This run uses the ASAP7 PDK with modified .lib files. The gates' delay, capacitance and power values were changed, so the results differ from those of the original ASAP7. The other PDK files (.lef, .gds, wire RC) are unchanged.

## src/rtl/fir_approx_pkg.sv

```systemverilog
// Shared constants and helpers for the shift-coefficient approximate FIR.
package fir_approx_pkg;

  localparam int SHIFT_W  = 4;
  // Upper bound on TAPS supported by the shift-extract helper.
  localparam int MAX_TAPS = 32;
  localparam int EXT_W    = SHIFT_W * MAX_TAPS;

  // Tap 0 (newest sample) lives in the low nibble: shifts 5,4,3,2,1.
  localparam logic [SHIFT_W*5-1:0] DEFAULT_SHIFTS = {4'd1, 4'd2, 4'd3, 4'd4, 4'd5};

  // Pull tap i's shift amount out of a (zero-extended) packed shift vector.
  function automatic int get_shift(input logic [EXT_W-1:0] shifts, input int i);
    return int'(shifts[SHIFT_W*i +: SHIFT_W]);
  endfunction

endpackage

```

## src/rtl/fir_approx_param_adder.sv

```systemverilog
// WIDTH-bit adder whose low APPROX_K carries can be cut to generate-only.
module lsb_approx_adder #(
  parameter int WIDTH    = 16,
  parameter int APPROX_K = 6
) (
  input  logic [WIDTH-1:0] a,
  input  logic [WIDTH-1:0] b,
  input  logic             approx_en,
  output logic [WIDTH-1:0] sum
);

  logic [WIDTH-1:0] p, g, c;

  // Ripple carry; in approximate mode carries into bits 1..APPROX_K ignore propagate.
  always_comb begin
    p = a ^ b;
    g = a & b;
    c = '0;
    for (int i = 1; i < WIDTH; i++) begin
      if (approx_en && (i <= APPROX_K)) c[i] = g[i-1];
      else                              c[i] = g[i-1] | (p[i-1] & c[i-1]);
    end
    sum = p ^ c;
  end

endmodule

```

## src/rtl/fir_approx_param.sv

```systemverilog
// Unsigned direct-form FIR with power-of-two shift taps, LSB-approximate
// accumulation chain, registered output and window-fill tracking.
module fir_approx_param
  import fir_approx_pkg::*;
#(
  parameter int                       WIDTH    = 16,
  parameter int                       TAPS     = 5,
  parameter int                       APPROX_K = 6,
  parameter logic [SHIFT_W*TAPS-1:0]  SHIFTS   = DEFAULT_SHIFTS
) (
  input  logic             clk,
  input  logic             rst,
  input  logic             in_valid,
  input  logic [WIDTH-1:0] in_data,
  input  logic             approx_en,
  output logic             out_valid,
  output logic [WIDTH-1:0] out_data,
  output logic             out_primed
);

  localparam int                 CNT_W      = $clog2(TAPS + 1);
  localparam logic [EXT_W-1:0]   SHIFTS_EXT = EXT_W'(SHIFTS);
  localparam logic [CNT_W-1:0]   FULL_CNT   = CNT_W'(TAPS);
  localparam logic [CNT_W-1:0]   PRIME_CNT  = CNT_W'(TAPS - 1);

  logic [TAPS-2:0][WIDTH-1:0] dline;
  logic [TAPS-1:0][WIDTH-1:0] term;
  logic [WIDTH-1:0]           acc [TAPS];
  logic [CNT_W-1:0]           fill_cnt;

  // Per-tap shift term and one chained adder per tap after the first;
  // the chain order is fixed since approximation error depends on it.
  for (genvar i = 0; i < TAPS; i++) begin : g_tap
    localparam int SH = get_shift(SHIFTS_EXT, i);
    if (i == 0) begin : g_head
      assign term[i] = in_data >> SH;
      assign acc[0]  = term[0];
    end else begin : g_add
      assign term[i] = dline[i-1] >> SH;
      lsb_approx_adder #(.WIDTH(WIDTH), .APPROX_K(APPROX_K)) u_add (
        .a         (acc[i-1]),
        .b         (term[i]),
        .approx_en (approx_en),
        .sum       (acc[i])
      );
    end
  end

  // Accept a sample: register the result, advance the delay line and fill count.
  always_ff @(posedge clk) begin
    if (!rst) begin
      dline      <= '0;
      fill_cnt   <= '0;
      out_valid  <= 1'b0;
      out_data   <= '0;
      out_primed <= 1'b0;
    end else if (in_valid) begin
      out_valid  <= 1'b1;
      out_data   <= acc[TAPS-1];
      out_primed <= (fill_cnt >= PRIME_CNT);
      dline[0]   <= in_data;
      for (int i = 1; i < TAPS - 1; i++) dline[i] <= dline[i-1];
      if (fill_cnt < FULL_CNT) fill_cnt <= fill_cnt + CNT_W'(1);
    end else begin
      out_valid  <= 1'b0;
    end
  end

endmodule
```

## config.mk

```make
export PLATFORM = asap7
export DESIGN_NAME = fir_approx_param
export DESIGN_NICKNAME = d
export VERILOG_FILES = /design/src/rtl/fir_approx_pkg.sv /design/src/rtl/fir_approx_param_adder.sv /design/src/rtl/fir_approx_param.sv
export SDC_FILE = /design/constraint.sdc
export NUM_CORES = 1
export LEC_CHECK = 0
export BUFFER_PORTS_ARGS = -buffer_cell BUFx2_ASAP7_75t_R
export CAP_MARGIN = 20
export CORE_MARGIN = 0.5
export CORE_UTILIZATION = 55
export CORNER = WC
export DETAILED_ROUTE_END_ITERATION = 10
export HOLD_SLACK_MARGIN = 15.0
export MAX_ROUTING_LAYER = M5
export PLACE_DENSITY = 0.84
export REMOVE_ABC_BUFFERS = 1
export SYNTH_ARGS = -nofsm -noshare
export SYNTH_HDL_FRONTEND = slang
export SYNTH_SLANG_ARGS = --single-unit
export WC_NLDM_LIB_FILES = /design/modified/asap7sc7p5t_AO_RVT_SS_nldm_211120.lib /design/modified/asap7sc7p5t_INVBUF_RVT_SS_nldm_220122.lib /design/modified/asap7sc7p5t_OA_RVT_SS_nldm_211120.lib /design/modified/asap7sc7p5t_SIMPLE_RVT_SS_nldm_211120.lib /design/modified/asap7sc7p5t_SEQ_RVT_SS_nldm_220123.lib
```

## constraint.sdc

```tcl
# times in ps, capacitances in fF
create_clock -name clk -period 2160 [get_ports clk]
set_input_delay 432 -clock clk [delete_from_list [all_inputs] [get_ports clk]]
set_output_delay 432 -clock clk [all_outputs]
set_load 5 [all_outputs]
```

## asap7_excerpts/config.mk

```make
# Some lines of asap7/config.mk
# A value set with ?= is a default, which the design's own settings replace.
export DONT_USE_CELLS          = *x1p*_ASAP7* *xp*_ASAP7*
export DONT_USE_CELLS          += SDF* ICG*
export MIN_ROUTING_LAYER       ?= M2
export MIN_CLK_ROUTING_LAYER   ?= M4
export MAX_ROUTING_LAYER       ?= M7
```

## asap7_excerpts/tech.lef

```lef
# Some lines of asap7/lef/asap7_tech_1x_201209.lef
LAYER M1
  TYPE ROUTING ;
  DIRECTION VERTICAL ;
  PITCH 0.036 ;
  WIDTH 0.018 ;
END M1
LAYER M2
  TYPE ROUTING ;
  DIRECTION HORIZONTAL ;
  WIDTH 0.018 ;
  PITCH 0.045 0.036 ;
END M2
LAYER M3
  TYPE ROUTING ;
  DIRECTION VERTICAL ;
  PITCH 0.036 ;
  WIDTH 0.018 ;
END M3
LAYER M4
  TYPE ROUTING ;
  DIRECTION HORIZONTAL ;
  PITCH 0.048 ;
  WIDTH 0.024 ;
END M4
LAYER M5
  TYPE ROUTING ;
  DIRECTION VERTICAL ;
  PITCH 0.048 ;
  WIDTH 0.024 ;
END M5
LAYER M6
  TYPE ROUTING ;
  DIRECTION HORIZONTAL ;
  PITCH 0.064 ;
  WIDTH 0.032 ;
END M6
LAYER M7
  TYPE ROUTING ;
  DIRECTION VERTICAL ;
  PITCH 0.064 ;
  WIDTH 0.032 ;
  TYPE ROUTING ;
  DIRECTION VERTICAL ;
END M7
# Some lines of asap7/lef/asap7sc7p5t_28_R_1x_220121a.lef
SITE asap7sc7p5t
  CLASS CORE ;
  SIZE 0.054 BY 0.270 ;
END asap7sc7p5t
```

## asap7_excerpts/setRC.tcl

```tcl
# Some lines of asap7/setRC.tcl
# kohm/um and fF/um, for estimates until the routed wires are extracted.
set_layer_rc -layer M2 -resistance 4.62311E-02 -capacitance 1.84542E-01
set_layer_rc -layer M3 -resistance 3.63251E-02 -capacitance 1.53955E-01
set_layer_rc -layer M4 -resistance 2.03083E-02 -capacitance 1.89434E-01
set_layer_rc -layer M5 -resistance 1.93005E-02 -capacitance 1.71593E-01
set_layer_rc -layer M6 -resistance 1.18619E-02 -capacitance 1.76146E-01
set_layer_rc -layer M7 -resistance 1.25311E-02 -capacitance 1.47030E-01
set_wire_rc -signal -resistance 3.23151E-02 -capacitance 1.73323E-01
set_wire_rc -clock -resistance 5.13971E-02 -capacitance 1.44549E-01
```

## asap7_excerpts/modified/cells.lib

```liberty
/* Modified .lib (not the original ASAP7 values) */
/* An excerpt, not the whole library; the values are the modified ones that the flow read. Cells:
   for some kinds of gate, the type with the most instances after synthesis. Some cells of the worst
   setup path after layout are included. Some of that path's arcs have their delay table, with only
   the index points near the path's slews and loads. Of an arc's conditions, only those that set its
   delay on the path are kept. Further tables are examples, with their first few index points only.
   Units and nominal conditions, the same in each file, are given once. Other cells, attributes and
   tables are omitted. */
/* /design/modified/asap7sc7p5t_AO_RVT_SS_nldm_211120.lib (modified) */
library (asap7sc7p5t_AO_RVT_SS_nldm_211120) {
  delay_model : table_lookup;
  capacitive_load_unit (1,ff);
  leakage_power_unit : "1pW";
  time_unit : "1ps";
  voltage_unit : "1V";
  nom_voltage : 0.63;
  lu_table_template (delay_template_7x7_x1) {
    variable_1 : input_net_transition;
    variable_2 : total_output_net_capacitance;
  }
  cell (AO21x1_ASAP7_75t_R) {
    area : 0.08748;
    leakage_power () {
      value : 1515.79;
    }
    pin (Y) {
      direction : output;
      function : "(A1 * A2) + (B)";
      max_capacitance : 46.08;
    }
    pin (A1) {
      direction : input;
      capacitance : 0.643132;
      rise_capacitance : 0.643132;
      fall_capacitance : 0.633825;
    }
    pin (A2) {
      direction : input;
      capacitance : 0.660315;
      rise_capacitance : 0.660017;
      fall_capacitance : 0.660315;
    }
    pin (B) {
      direction : input;
      capacitance : 0.661426;
      rise_capacitance : 0.656676;
      fall_capacitance : 0.661426;
    }
  }
  cell (AO31x2_ASAP7_75t_R) {
    area : 0.23328;
    pin (Y) {
      direction : output;
      function : "(A1 * A2 * A3) + (B)";
      max_capacitance : 92.16;
      timing () {
        related_pin : "A3";
        timing_sense : positive_unate;
        timing_type : combinational;
        cell_rise (delay_template_7x7_x1) {
          index_1 ("20, 40");
          index_2 ("1.44, 2.88");
          values ( \
            "40.4479, 47.3083", \
            "44.7909, 51.7005" \
          );
        }
      }
    }
    pin (A1) {
      direction : input;
      capacitance : 1.28106;
      rise_capacitance : 1.27029;
      fall_capacitance : 1.28106;
    }
    pin (A2) {
      direction : input;
      capacitance : 1.19026;
      rise_capacitance : 1.19026;
      fall_capacitance : 1.18733;
    }
    pin (A3) {
      direction : input;
      capacitance : 1.1786;
      rise_capacitance : 1.1786;
      fall_capacitance : 1.17282;
    }
    pin (B) {
      direction : input;
      capacitance : 1.07403;
      rise_capacitance : 1.07403;
      fall_capacitance : 1.0735;
    }
  }
}
/* /design/modified/asap7sc7p5t_INVBUF_RVT_SS_nldm_220122.lib (modified) */
library (asap7sc7p5t_INVBUF_RVT_SS_nldm_211120) {
  lu_table_template (delay_template_7x7_x1) {
    variable_1 : input_net_transition;
    variable_2 : total_output_net_capacitance;
  }
  cell (BUFx2_ASAP7_75t_R) {
    area : 0.0729;
    leakage_power () {
      value : 1697.31;
    }
    pin (Y) {
      direction : output;
      function : "A";
      max_capacitance : 92.16;
      timing () {
        related_pin : "A";
        timing_sense : positive_unate;
        timing_type : combinational;
        cell_rise (delay_template_7x7_x1) {
          index_1 ("5, 10, 20");
          index_2 ("2.88, 5.76, 11.52");
          values ( \
            "36.834, 48.8131, 71.9788", \
            "39.2157, 51.0716, 74.3386", \
            "43.6113, 55.6015, 78.7772" \
          );
        }
      }
    }
    pin (A) {
      direction : input;
      capacitance : 0.64832;
      rise_capacitance : 0.64832;
      fall_capacitance : 0.64816;
    }
  }
  cell (INVx1_ASAP7_75t_R) {
    area : 0.04374;
    leakage_power () {
      value : 594.013;
    }
    pin (Y) {
      direction : output;
      function : "!A";
      max_capacitance : 46.08;
      timing () {
        related_pin : "A";
        timing_sense : negative_unate;
        timing_type : combinational;
        cell_fall (delay_template_7x7_x1) {
          index_1 ("40, 80");
          index_2 ("0.72, 1.44, 2.88");
          values ( \
            "31.2554, 40.9483, 55.5481", \
            "42.1508, 56.1235, 76.6084" \
          );
        }
      }
    }
    pin (A) {
      direction : input;
      capacitance : 0.694519;
      rise_capacitance : 0.694519;
      fall_capacitance : 0.693734;
    }
  }
}
/* /design/modified/asap7sc7p5t_OA_RVT_SS_nldm_211120.lib (modified) */
library (asap7sc7p5t_OA_RVT_SS_nldm_211120) {
  lu_table_template (delay_template_7x7_x1) {
    variable_1 : input_net_transition;
    variable_2 : total_output_net_capacitance;
  }
  power_lut_template (power_template_7x7_x1) {
    variable_1 : input_transition_time;
    variable_2 : total_output_net_capacitance;
  }
  cell (OA211x2_ASAP7_75t_R) {
    area : 0.11664;
    leakage_power () {
      value : 2446.74;
    }
    pin (Y) {
      direction : output;
      function : "(A1 * B * C) + (A2 * B * C)";
      max_capacitance : 92.16;
      internal_power () {
        related_pin : "C";
        when : "(!A1 * A2 * B)";
        rise_power (power_template_7x7_x1) {
          index_1 ("5, 10, 20");
          index_2 ("1.44, 2.88, 5.76");
          values ( \
            "0.125457, 0.128745, 0.13342", \
            "0.124868, 0.128165, 0.132883", \
            "0.123829, 0.127388, 0.13204" \
          );
        }
      }
    }
    pin (A1) {
      direction : input;
      capacitance : 0.470619;
      rise_capacitance : 0.468056;
      fall_capacitance : 0.470619;
    }
    pin (A2) {
      direction : input;
      capacitance : 0.500659;
      rise_capacitance : 0.500659;
      fall_capacitance : 0.500191;
    }
    pin (B) {
      direction : input;
      capacitance : 0.37954;
      rise_capacitance : 0.37954;
      fall_capacitance : 0.374332;
    }
    pin (C) {
      direction : input;
      capacitance : 0.390162;
      rise_capacitance : 0.390162;
      fall_capacitance : 0.383;
    }
  }
  cell (OA31x2_ASAP7_75t_R) {
    area : 0.2187;
    pin (Y) {
      direction : output;
      function : "(A1 * B1) + (A2 * B1) + (A3 * B1)";
      max_capacitance : 92.16;
      timing () {
        related_pin : "B1";
        timing_sense : positive_unate;
        timing_type : combinational;
        when : "(A1 * !A2 * !A3)";
        cell_rise (delay_template_7x7_x1) {
          index_1 ("10, 20, 40, 80");
          index_2 ("1.44, 2.88");
          values ( \
            "48.1066, 55.4798", \
            "51.1934, 58.5834", \
            "57.3208, 64.6784", \
            "68.3696, 75.8202" \
          );
        }
      }
    }
    pin (A1) {
      direction : input;
      capacitance : 0.853996;
      rise_capacitance : 0.843647;
      fall_capacitance : 0.853996;
    }
    pin (A2) {
      direction : input;
      capacitance : 0.858425;
      rise_capacitance : 0.850475;
      fall_capacitance : 0.858425;
    }
    pin (A3) {
      direction : input;
      capacitance : 1.04425;
      rise_capacitance : 1.04425;
      fall_capacitance : 1.04099;
    }
    pin (B1) {
      direction : input;
      capacitance : 0.484804;
      rise_capacitance : 0.484804;
      fall_capacitance : 0.478875;
    }
  }
}
/* /design/modified/asap7sc7p5t_SIMPLE_RVT_SS_nldm_211120.lib (modified) */
library (asap7sc7p5t_SIMPLE_RVT_SS_nldm_211120) {
  lu_table_template (delay_template_7x7_x1) {
    variable_1 : input_net_transition;
    variable_2 : total_output_net_capacitance;
  }
  power_lut_template (power_template_7x7_x1) {
    variable_1 : input_transition_time;
    variable_2 : total_output_net_capacitance;
  }
  cell (AND2x2_ASAP7_75t_R) {
    area : 0.08748;
    leakage_power () {
      value : 2032.61;
    }
    pin (Y) {
      direction : output;
      function : "(A * B)";
      max_capacitance : 92.16;
      timing () {
        related_pin : "A";
        timing_sense : positive_unate;
        timing_type : combinational;
        cell_rise (delay_template_7x7_x1) {
          index_1 ("10, 20, 40, 80");
          index_2 ("1.44, 2.88");
          values ( \
            "58.3282, 69.4571", \
            "63.4689, 74.5631", \
            "73.0114, 83.9676", \
            "87.7657, 99.2172" \
          );
        }
      }
    }
    pin (A) {
      direction : input;
      capacitance : 0.639919;
      rise_capacitance : 0.639919;
      fall_capacitance : 0.62513;
    }
    pin (B) {
      direction : input;
      capacitance : 0.701255;
      rise_capacitance : 0.70054;
      fall_capacitance : 0.701255;
    }
  }
  cell (FAx1_ASAP7_75t_R) {
    area : 0.20412;
    leakage_power () {
      value : 4167.4;
    }
    pin (CON) {
      direction : output;
      function : "(!A * !B) + (!A * !CI) + (!B * !CI)";
      max_capacitance : 46.08;
      timing () {
        related_pin : "A";
        timing_sense : negative_unate;
        timing_type : combinational;
        when : "(!B * CI)";
        cell_fall (delay_template_7x7_x1) {
          index_1 ("80, 160");
          index_2 ("1.44, 2.88, 5.76");
          values ( \
            "51.7381, 67.3602, 95.8118", \
            "67.1975, 85.8229, 118.403" \
          );
        }
      }
    }
    pin (SN) {
      direction : output;
      function : "(A * B * !CI) + (A * !B * CI) + (!A * B * CI) + (!A * !B * !CI)";
      max_capacitance : 46.08;
    }
    pin (A) {
      direction : input;
      capacitance : 1.69823;
      rise_capacitance : 1.69823;
      fall_capacitance : 1.6949;
    }
    pin (B) {
      direction : input;
      capacitance : 1.85817;
      rise_capacitance : 1.85714;
      fall_capacitance : 1.85817;
    }
    pin (CI) {
      direction : input;
      capacitance : 1.41006;
      rise_capacitance : 1.40542;
      fall_capacitance : 1.41006;
    }
  }
  cell (NAND2x1_ASAP7_75t_R) {
    area : 0.08748;
    leakage_power () {
      value : 1172.88;
    }
    pin (Y) {
      direction : output;
      function : "(!A) + (!B)";
      max_capacitance : 46.08;
      timing () {
        related_pin : "B";
        timing_sense : negative_unate;
        timing_type : combinational;
        cell_fall (delay_template_7x7_x1) {
          index_1 ("80, 160, 320");
          index_2 ("0.72, 1.44, 2.88, 5.76");
          values ( \
            "24.1367, 31.5317, 43.2668, 60.6213", \
            "30.359, 40.694, 56.8108, 80.9342", \
            "37.0755, 51.1656, 73.5723, 106.879" \
          );
        }
      }
      internal_power () {
        related_pin : "B";
        rise_power (power_template_7x7_x1) {
          index_1 ("5, 10, 20");
          index_2 ("0.72, 1.44");
          values ( \
            "0.142447, 0.146903", \
            "0.136597, 0.142176", \
            "0.132054, 0.135063" \
          );
        }
      }
    }
    pin (A) {
      direction : input;
      capacitance : 1.02664;
      rise_capacitance : 1.02664;
      fall_capacitance : 0.990586;
    }
    pin (B) {
      direction : input;
      capacitance : 1.02613;
      rise_capacitance : 1.02603;
      fall_capacitance : 1.02613;
    }
  }
  cell (NOR2x1_ASAP7_75t_R) {
    area : 0.08748;
    leakage_power () {
      value : 946.771;
    }
    pin (Y) {
      direction : output;
      function : "(!A * !B)";
      max_capacitance : 46.08;
      timing () {
        related_pin : "A";
        timing_sense : negative_unate;
        timing_type : combinational;
        cell_rise (delay_template_7x7_x1) {
          index_1 ("5, 10");
          index_2 ("0.72, 1.44, 2.88");
          values ( \
            "14.5025, 19.3386, 28.9052", \
            "16.1999, 21.0719, 30.6778" \
          );
        }
      }
    }
    pin (A) {
      direction : input;
      capacitance : 0.987215;
      rise_capacitance : 0.958747;
      fall_capacitance : 0.987215;
    }
    pin (B) {
      direction : input;
      capacitance : 1.00344;
      rise_capacitance : 1.00344;
      fall_capacitance : 1.00163;
    }
  }
  cell (OR2x2_ASAP7_75t_R) {
    area : 0.08748;
    pin (Y) {
      direction : output;
      function : "(A) + (B)";
      max_capacitance : 92.16;
      timing () {
        related_pin : "A";
        timing_sense : positive_unate;
        timing_type : combinational;
        cell_fall (delay_template_7x7_x1) {
          index_1 ("10, 20, 40, 80");
          index_2 ("1.44, 2.88");
          values ( \
            "39.8107, 45.4691", \
            "42.5647, 48.2211", \
            "47.8261, 53.4465", \
            "56.2723, 62.2009" \
          );
        }
      }
    }
    pin (A) {
      direction : input;
      capacitance : 0.581832;
      rise_capacitance : 0.571511;
      fall_capacitance : 0.581832;
    }
    pin (B) {
      direction : input;
      capacitance : 0.59879;
      rise_capacitance : 0.59879;
      fall_capacitance : 0.597552;
    }
  }
  cell (OR3x1_ASAP7_75t_R) {
    area : 0.08748;
    leakage_power () {
      value : 937.357;
    }
    pin (Y) {
      direction : output;
      function : "(A) + (B) + (C)";
      max_capacitance : 46.08;
    }
    pin (A) {
      direction : input;
      capacitance : 0.67549;
      rise_capacitance : 0.67549;
      fall_capacitance : 0.67458;
    }
    pin (B) {
      direction : input;
      capacitance : 0.628411;
      rise_capacitance : 0.6203;
      fall_capacitance : 0.628411;
    }
    pin (C) {
      direction : input;
      capacitance : 0.629052;
      rise_capacitance : 0.618063;
      fall_capacitance : 0.629052;
    }
  }
  cell (XNOR2x2_ASAP7_75t_R) {
    area : 0.16038;
    leakage_power () {
      value : 4723.14;
    }
    pin (Y) {
      direction : output;
      function : "(A * B) + (!A * !B)";
      max_capacitance : 92.16;
      timing () {
        related_pin : "A";
        timing_sense : positive_unate;
        timing_type : combinational;
        when : "B";
        cell_rise (delay_template_7x7_x1) {
          index_1 ("5, 10");
          index_2 ("1.44, 2.88");
          values ( \
            "34.804, 41.2271", \
            "36.2484, 42.6737" \
          );
        }
      }
    }
    pin (A) {
      direction : input;
      capacitance : 1.08263;
      rise_capacitance : 1.08165;
      fall_capacitance : 1.08263;
    }
    pin (B) {
      direction : input;
      capacitance : 1.03055;
      rise_capacitance : 1.03055;
      fall_capacitance : 0.928378;
    }
  }
}
/* /design/modified/asap7sc7p5t_SEQ_RVT_SS_nldm_220123.lib (modified) */
library (asap7sc7p5t_SEQ_RVT_SS_nldm_220123) {
  lu_table_template (delay_template_7x7) {
    variable_1 : input_net_transition;
    variable_2 : total_output_net_capacitance;
  }
  power_lut_template (passive_power_template_7x1) {
    variable_1 : input_transition_time;
  }
  cell (DFFHQNx1_ASAP7_75t_R) {
    area : 0.2916;
    leakage_power () {
      value : 3053.79;
    }
    pin (QN) {
      direction : output;
      function : "IQN";
      max_capacitance : 46.08;
      timing () {
        related_pin : "CLK";
        timing_sense : non_unate;
        timing_type : rising_edge;
        cell_rise (delay_template_7x7) {
          index_1 ("5, 10");
          index_2 ("0.72, 1.44, 2.88");
          values ( \
            "97.8288, 108.679, 126.446", \
            "100.395, 111.238, 129.013" \
          );
        }
      }
    }
    pin (CLK) {
      direction : input;
      capacitance : 0.451104;
      rise_capacitance : 0.451033;
      fall_capacitance : 0.451104;
      internal_power () {
        when : "(!D * !QN)";
        fall_power (passive_power_template_7x1) {
          index_1 ("5, 10");
          values ( \
            "0.383607, 0.381819" \
          );
        }
      }
    }
    pin (D) {
      direction : input;
      capacitance : 0.529973;
      rise_capacitance : 0.529973;
      fall_capacitance : 0.523844;
    }
    ff (IQN,IQNN) {
      clocked_on : "CLK";
      next_state : "!D";
    }
  }
}
```

Results with the modified .lib:
# Use of the excerpt's cells after synthesis
# lib_cell n area_um2
set synth_cell_usage {}
lappend synth_cell_usage {INVx1 113 4.943}
lappend synth_cell_usage {NAND2x1 84 7.348}
lappend synth_cell_usage {DFFHQNx1 81 23.620}
lappend synth_cell_usage {OA211x2 80 9.331}
lappend synth_cell_usage {FAx1 32 6.532}
lappend synth_cell_usage {BUFx2 28 2.041}
lappend synth_cell_usage {XNOR2x2 21 3.368}
lappend synth_cell_usage {AO21x1 14 1.225}
lappend synth_cell_usage {AND2x2 12 1.050}
lappend synth_cell_usage {OR3x1 8 0.700}
lappend synth_cell_usage {NOR2x1 7 0.612}
lappend synth_cell_usage {OR2x2 7 0.612}
lappend synth_cell_usage {OA31x2 2 0.437}
lappend synth_cell_usage {AO31x2 1 0.233}
lappend synth_cell_usage {{types not in the excerpt (33)} 81 10.468}
lappend synth_cell_usage {total 571 72.521}

# Cell delays on the worst setup path of the routed design
# Extracted parasitics: loads include the wires, and delays are computed at the effective capacitance, not at the whole load.
dict set report layout_path_start {
  path_type {input to register}
  input_arrival_ps 432.0
}
# lib_cell arc edge_in_out input_wire_delay_ps input_slew_ps fanout output_load_fF cell_delay_ps
set layout_arcs {}
lappend layout_arcs {BUFx2 {A -> Y} {rise -> rise} 0.0 0.1 4 4.22 39.9}
lappend layout_arcs {INVx2 {A -> Y} {rise -> fall} 0.4 45.6 5 3.61 45.7}
lappend layout_arcs {OR3x1 {B -> Y} {fall -> fall} 0.2 50.4 2 1.70 63.8}
lappend layout_arcs {OA211x2 {B -> Y} {fall -> fall} 0.2 31.8 2 1.34 71.1}
lappend layout_arcs {OR2x2 {A -> Y} {fall -> fall} 0.1 27.2 1 1.51 44.7}
lappend layout_arcs {FAx1 {CI -> CON} {fall -> rise} 0.1 20.1 1 1.18 42.3}
lappend layout_arcs {NAND2x1 {B -> Y} {rise -> fall} 0.1 84.0 2 1.86 35.4}
lappend layout_arcs {NAND2x1 {B -> Y} {fall -> rise} 0.1 41.8 2 1.45 32.0}
lappend layout_arcs {AND2x2 {A -> Y} {rise -> rise} 0.1 64.7 1 0.55 75.1}
lappend layout_arcs {OA31x2 {B1 -> Y} {rise -> rise} 0.0 27.6 2 2.09 56.8}
lappend layout_arcs {AO31x2 {A3 -> Y} {rise -> rise} 0.2 30.4 3 2.21 46.3}
lappend layout_arcs {AND2x2 {A -> Y} {rise -> rise} 0.2 37.5 2 1.77 74.3}
lappend layout_arcs {{(+11 left out)} - - - - - - -}
lappend layout_arcs {FAx1 {CI -> CON} {fall -> rise} 0.1 57.4 1 0.72 47.6}
lappend layout_arcs {INVx1 {A -> Y} {rise -> fall} 0.0 70.0 1 1.67 55.3}
lappend layout_arcs {FAx1 {CI -> CON} {fall -> rise} 0.2 59.4 1 0.76 48.8}
lappend layout_arcs {INVx1 {A -> Y} {rise -> fall} 0.0 71.1 1 1.63 55.2}
lappend layout_arcs {FAx1 {CI -> CON} {fall -> rise} 0.1 59.1 1 0.84 50.0}
lappend layout_arcs {INVx1 {A -> Y} {rise -> fall} 0.1 72.4 1 1.48 53.7}
lappend layout_arcs {FAx1 {CI -> CON} {fall -> rise} 0.1 56.6 1 1.81 63.9}
lappend layout_arcs {FAx1 {A -> CON} {rise -> fall} 0.1 108.4 1 1.57 58.8}
lappend layout_arcs {FAx1 {CI -> CON} {fall -> rise} 0.1 72.0 1 1.11 58.5}
lappend layout_arcs {FAx1 {CON -> SN} {rise -> fall} 0.0 82.0 1 1.11 40.9}
lappend layout_arcs {NAND2x1 {B -> Y} {fall -> rise} 0.1 68.5 1 0.52 28.2}
lappend layout_arcs {OA211x2 {C -> Y} {rise -> rise} 0.0 49.4 1 0.61 51.8}
dict set report layout_path_end {
  arrival_time_ps 2232.2
  t_required_ps 2252.9
  path_slack_ps 20.6
}

Results with the modified .lib:
==> impl_metrics.yaml <==
finish:
  fin_nets: 691
  utilization_pct: 62.75
  stdcell_count: 727
  final_common_cell: "INVx1"
  stdcell_area_um2: 81.08
  area_growth_pct: 11.80
  final_cell_mix: "INVx1 (109), NAND2x1 (84), DFFHQNx1 (81), OA211x2 (80), BUFx2 (80)"
  antennaDiodeCount: 0
  final_layout_size_suffix_gt1_share_pct: 41.37
cts:
  insertion_delay_ps: 125
  cts_tree: "done"
  clockBufferDepth: 2
  numCtsBuffers: 9
  cts.sinks: 81
  clkSlewWorstSetupHoldPaths_ps: 46
  root_buffer: "BUFx4"
  cts_max_level: 3
sta:
  finalHoldWorstSlack_ps: 138.6
  fin_ws_ps: 20.64
  skew_ps: 8.191
  finalMaxSlewViolations: 0
  rsz0062_at_grt: "true"
  tns_ps: 0
  max_slew_margin_pct: 18.81
  worstMarginPinSlew_ps: 259.8
  setup_viol: 0
  fin_crit_sh_pct: 99.04
  min_period_ps: 2139
  hold_viol_final: 0
  fmax_mhz: 467.4
route:
  via_per_inst: 6.645
  routedWlPerCell_um: 1.525
  antenna_left: 0
  drt-initial-drc-count: 218
  dr.pass1.iters: 3
  vias: 4831
  drc: 0
  routed_wl_mm: 1.109
floorplan:
  die_w_um: 12.48
  io_pins: 38
  start_util_pct: 56.13
  core_um2: 129.2
  num_rows: 42
  die_h_um: 12.48
  die-area_um2: 155.8
worst_hold_path:
  hold_class: "register to register"
  hold_path_depth: 1
power:
  total_power_uw: 109.9
  switching_power_uw: 42.20
  seq_power_share_pct: 33.0
  ir_worst_vdd_mv: 0.4872
  powerDensity_nw_per_um2: 1355
  combPwrFrac_pct: 48.4
  pwr-share-clk_pct: 18.6
  swShare_pct: 38.40
  p_leak_nw: 881.0
  p_int_uw: 66.81
worst_setup_path:
  crit_top_cell: "FAx1"
  reg2regPathDepth: 33
  cp_top_family: "adder cells"
  path_depth: 33
  critPathMaxStageDelay_ps: 99
  crit_path_top_delay_cell: "FAx1"
  worstPathArrival_ps: 2232
  worstSetupEndpointType: "register"
  crit_fanout: 5
  path_class: "primary input to register"
  path_buf_inv: 9
  cp_data_required_time_ps: 2253
  startpoint_type: "primary input"
placed_design:
  place_inst: 710
  io_buffers: 36
  dp.final_hpwl_um: 815.5
  pre_cts_ws_ps: -181.4
  placement.cell_area_um2: 79.11
  place_congestion: 0.5668
global_route:
  grt_pass1_wl_mm: 1.926
  grt_pass1_vias: 4745
  grt_max_degree: 56
  overflow: 0
  grt_usage_pct: 12.45
yosys:
  netlist_area_um2: 72.52
  syn_area_per_cell_um2: 0.1270
  yosys_register_bits: 81
  yosysWarnings: 1
  synth_cell_types: 47
  synth_cells: 571
  ys_seq_area_share_pct: 32.57
job:
  maxCapViolations: 0
status:
  status: "complete, no violations"
==> worst register-to-register path, delay by kind of cell, from the launching register on <==
kind                     cells  stage delay [ps]
buffers and inverters       11              606
flip-flops                   1              188
AND/OR/NAND/NOR              3               96
adder cells (fa/ha/maj)     14              848
AO/OA/AOI/OAI                5              291
==> state kept, by name, summed over array words and instances, names as in the netlist <==
signal / count
dline: 60
out_data: 16
fill_cnt: 3
out_primed: 1
out_valid: 1
==> timing repair <==
item / 4_1_cts / 5_1_grt
pin swaps: 11 / 3
hold buffers: 0 / 0
gates resized for setup: 2 / 7
cloned: 0 / 0
setup endpoints to repair: 1 / 2
setup buffers: 0 / 2
==> power by group through the flow <==
stage | Sequential (mW) | Clock [mW] | Combinational, mW
final | 0.0362 | 0.0204 | 0.0532
after global routing | 0.0365 | 0.0219 | 0.0558
after CTS | 0.0363 | 0.0207 | 0.0534
after detailed placement | 0.0375 | 0 | 0.0533
after global placement | 0.0374 | 0 | 0.0524
after floorplan | 0.0373 | 0 | 0.0443
==> per-layer routing <==
metal	GRT usage (%)	routed length, um
M2	20.11	417
M3	21.04	599
M4	1.966	64
M5	3.283	27
M6	-	0
M7	-	0
==> synthesized netlist by cell type (all sizes together) <==
master | instances | share of area [%]
BUF | 30 | 3.2
DFFHQN | 81 | 33
OR3 | 9 | 1.1
OAI22 | 1 | 0.20
NAND2 | 84 | 10
OA21 | 9 | 1.3
AOI221 | 1 | 0.28
AND3 | 7 | 1.0
NOR3 | 4 | 0.88
AOI22 | 1 | 0.20
OA211 | 80 | 13
OA22 | 2 | 0.40
AO211 | 1 | 0.32
NOR2 | 7 | 0.84
XOR2 | 6 | 1.3
NAND3 | 4 | 1.1
AND4 | 7 | 1.0
OR4 | 2 | 0.28
AOI21 | 6 | 0.97
XNOR2 | 23 | 5.1
AO31 | 1 | 0.32
MAJ | 6 | 1.1
AO32 | 2 | 0.34
INV | 116 | 7.1
AND2 | 12 | 1.4
FA | 32 | 9.0
OA31 | 2 | 0.60
AOI211 | 2 | 0.48
OR2 | 9 | 1.2
OAI21 | 8 | 1.3
AO21 | 15 | 1.8
OR5 | 1 | 0.16
==> logic make-up after synthesis <==
| logic type | Yosys count | synth area share, % |
|---|---|---|
| fa+ha+maj | 38 | 10.09 |
| buf+inv | 146 | 10.29 |
| xor+xnor | 29 | 6.454 |
| flops | 81 | 32.57 |
| simple gates | 146 | 19.22 |
| compound gates | 131 | 21.37 |
==> worst paths after layout <==
path / slack [ps] / endpoint / startpoint
setup / recovery: 21 / out_data[14] / in_data[5]
hold / removal: 139 / fill_cnt[0] / fill_cnt[0]
setup reg to reg: 102 / out_data[14] / dline[5]
hold reg to reg: 139 / fill_cnt[0] / fill_cnt[0]
==> layout make-up <==
type / instances / area, um2
clock buffer: 14 / 1.575
clock inverter: 1 / 0.07290
fill: 628 / 48.13
inverter: 116 / 5.263
multi-input combinational: 344 / 41.44
sequential: 81 / 23.62
tap: 84 / 2.449
timing repair buffer: 87 / 6.663
Power figures use the tool's default switching activity.
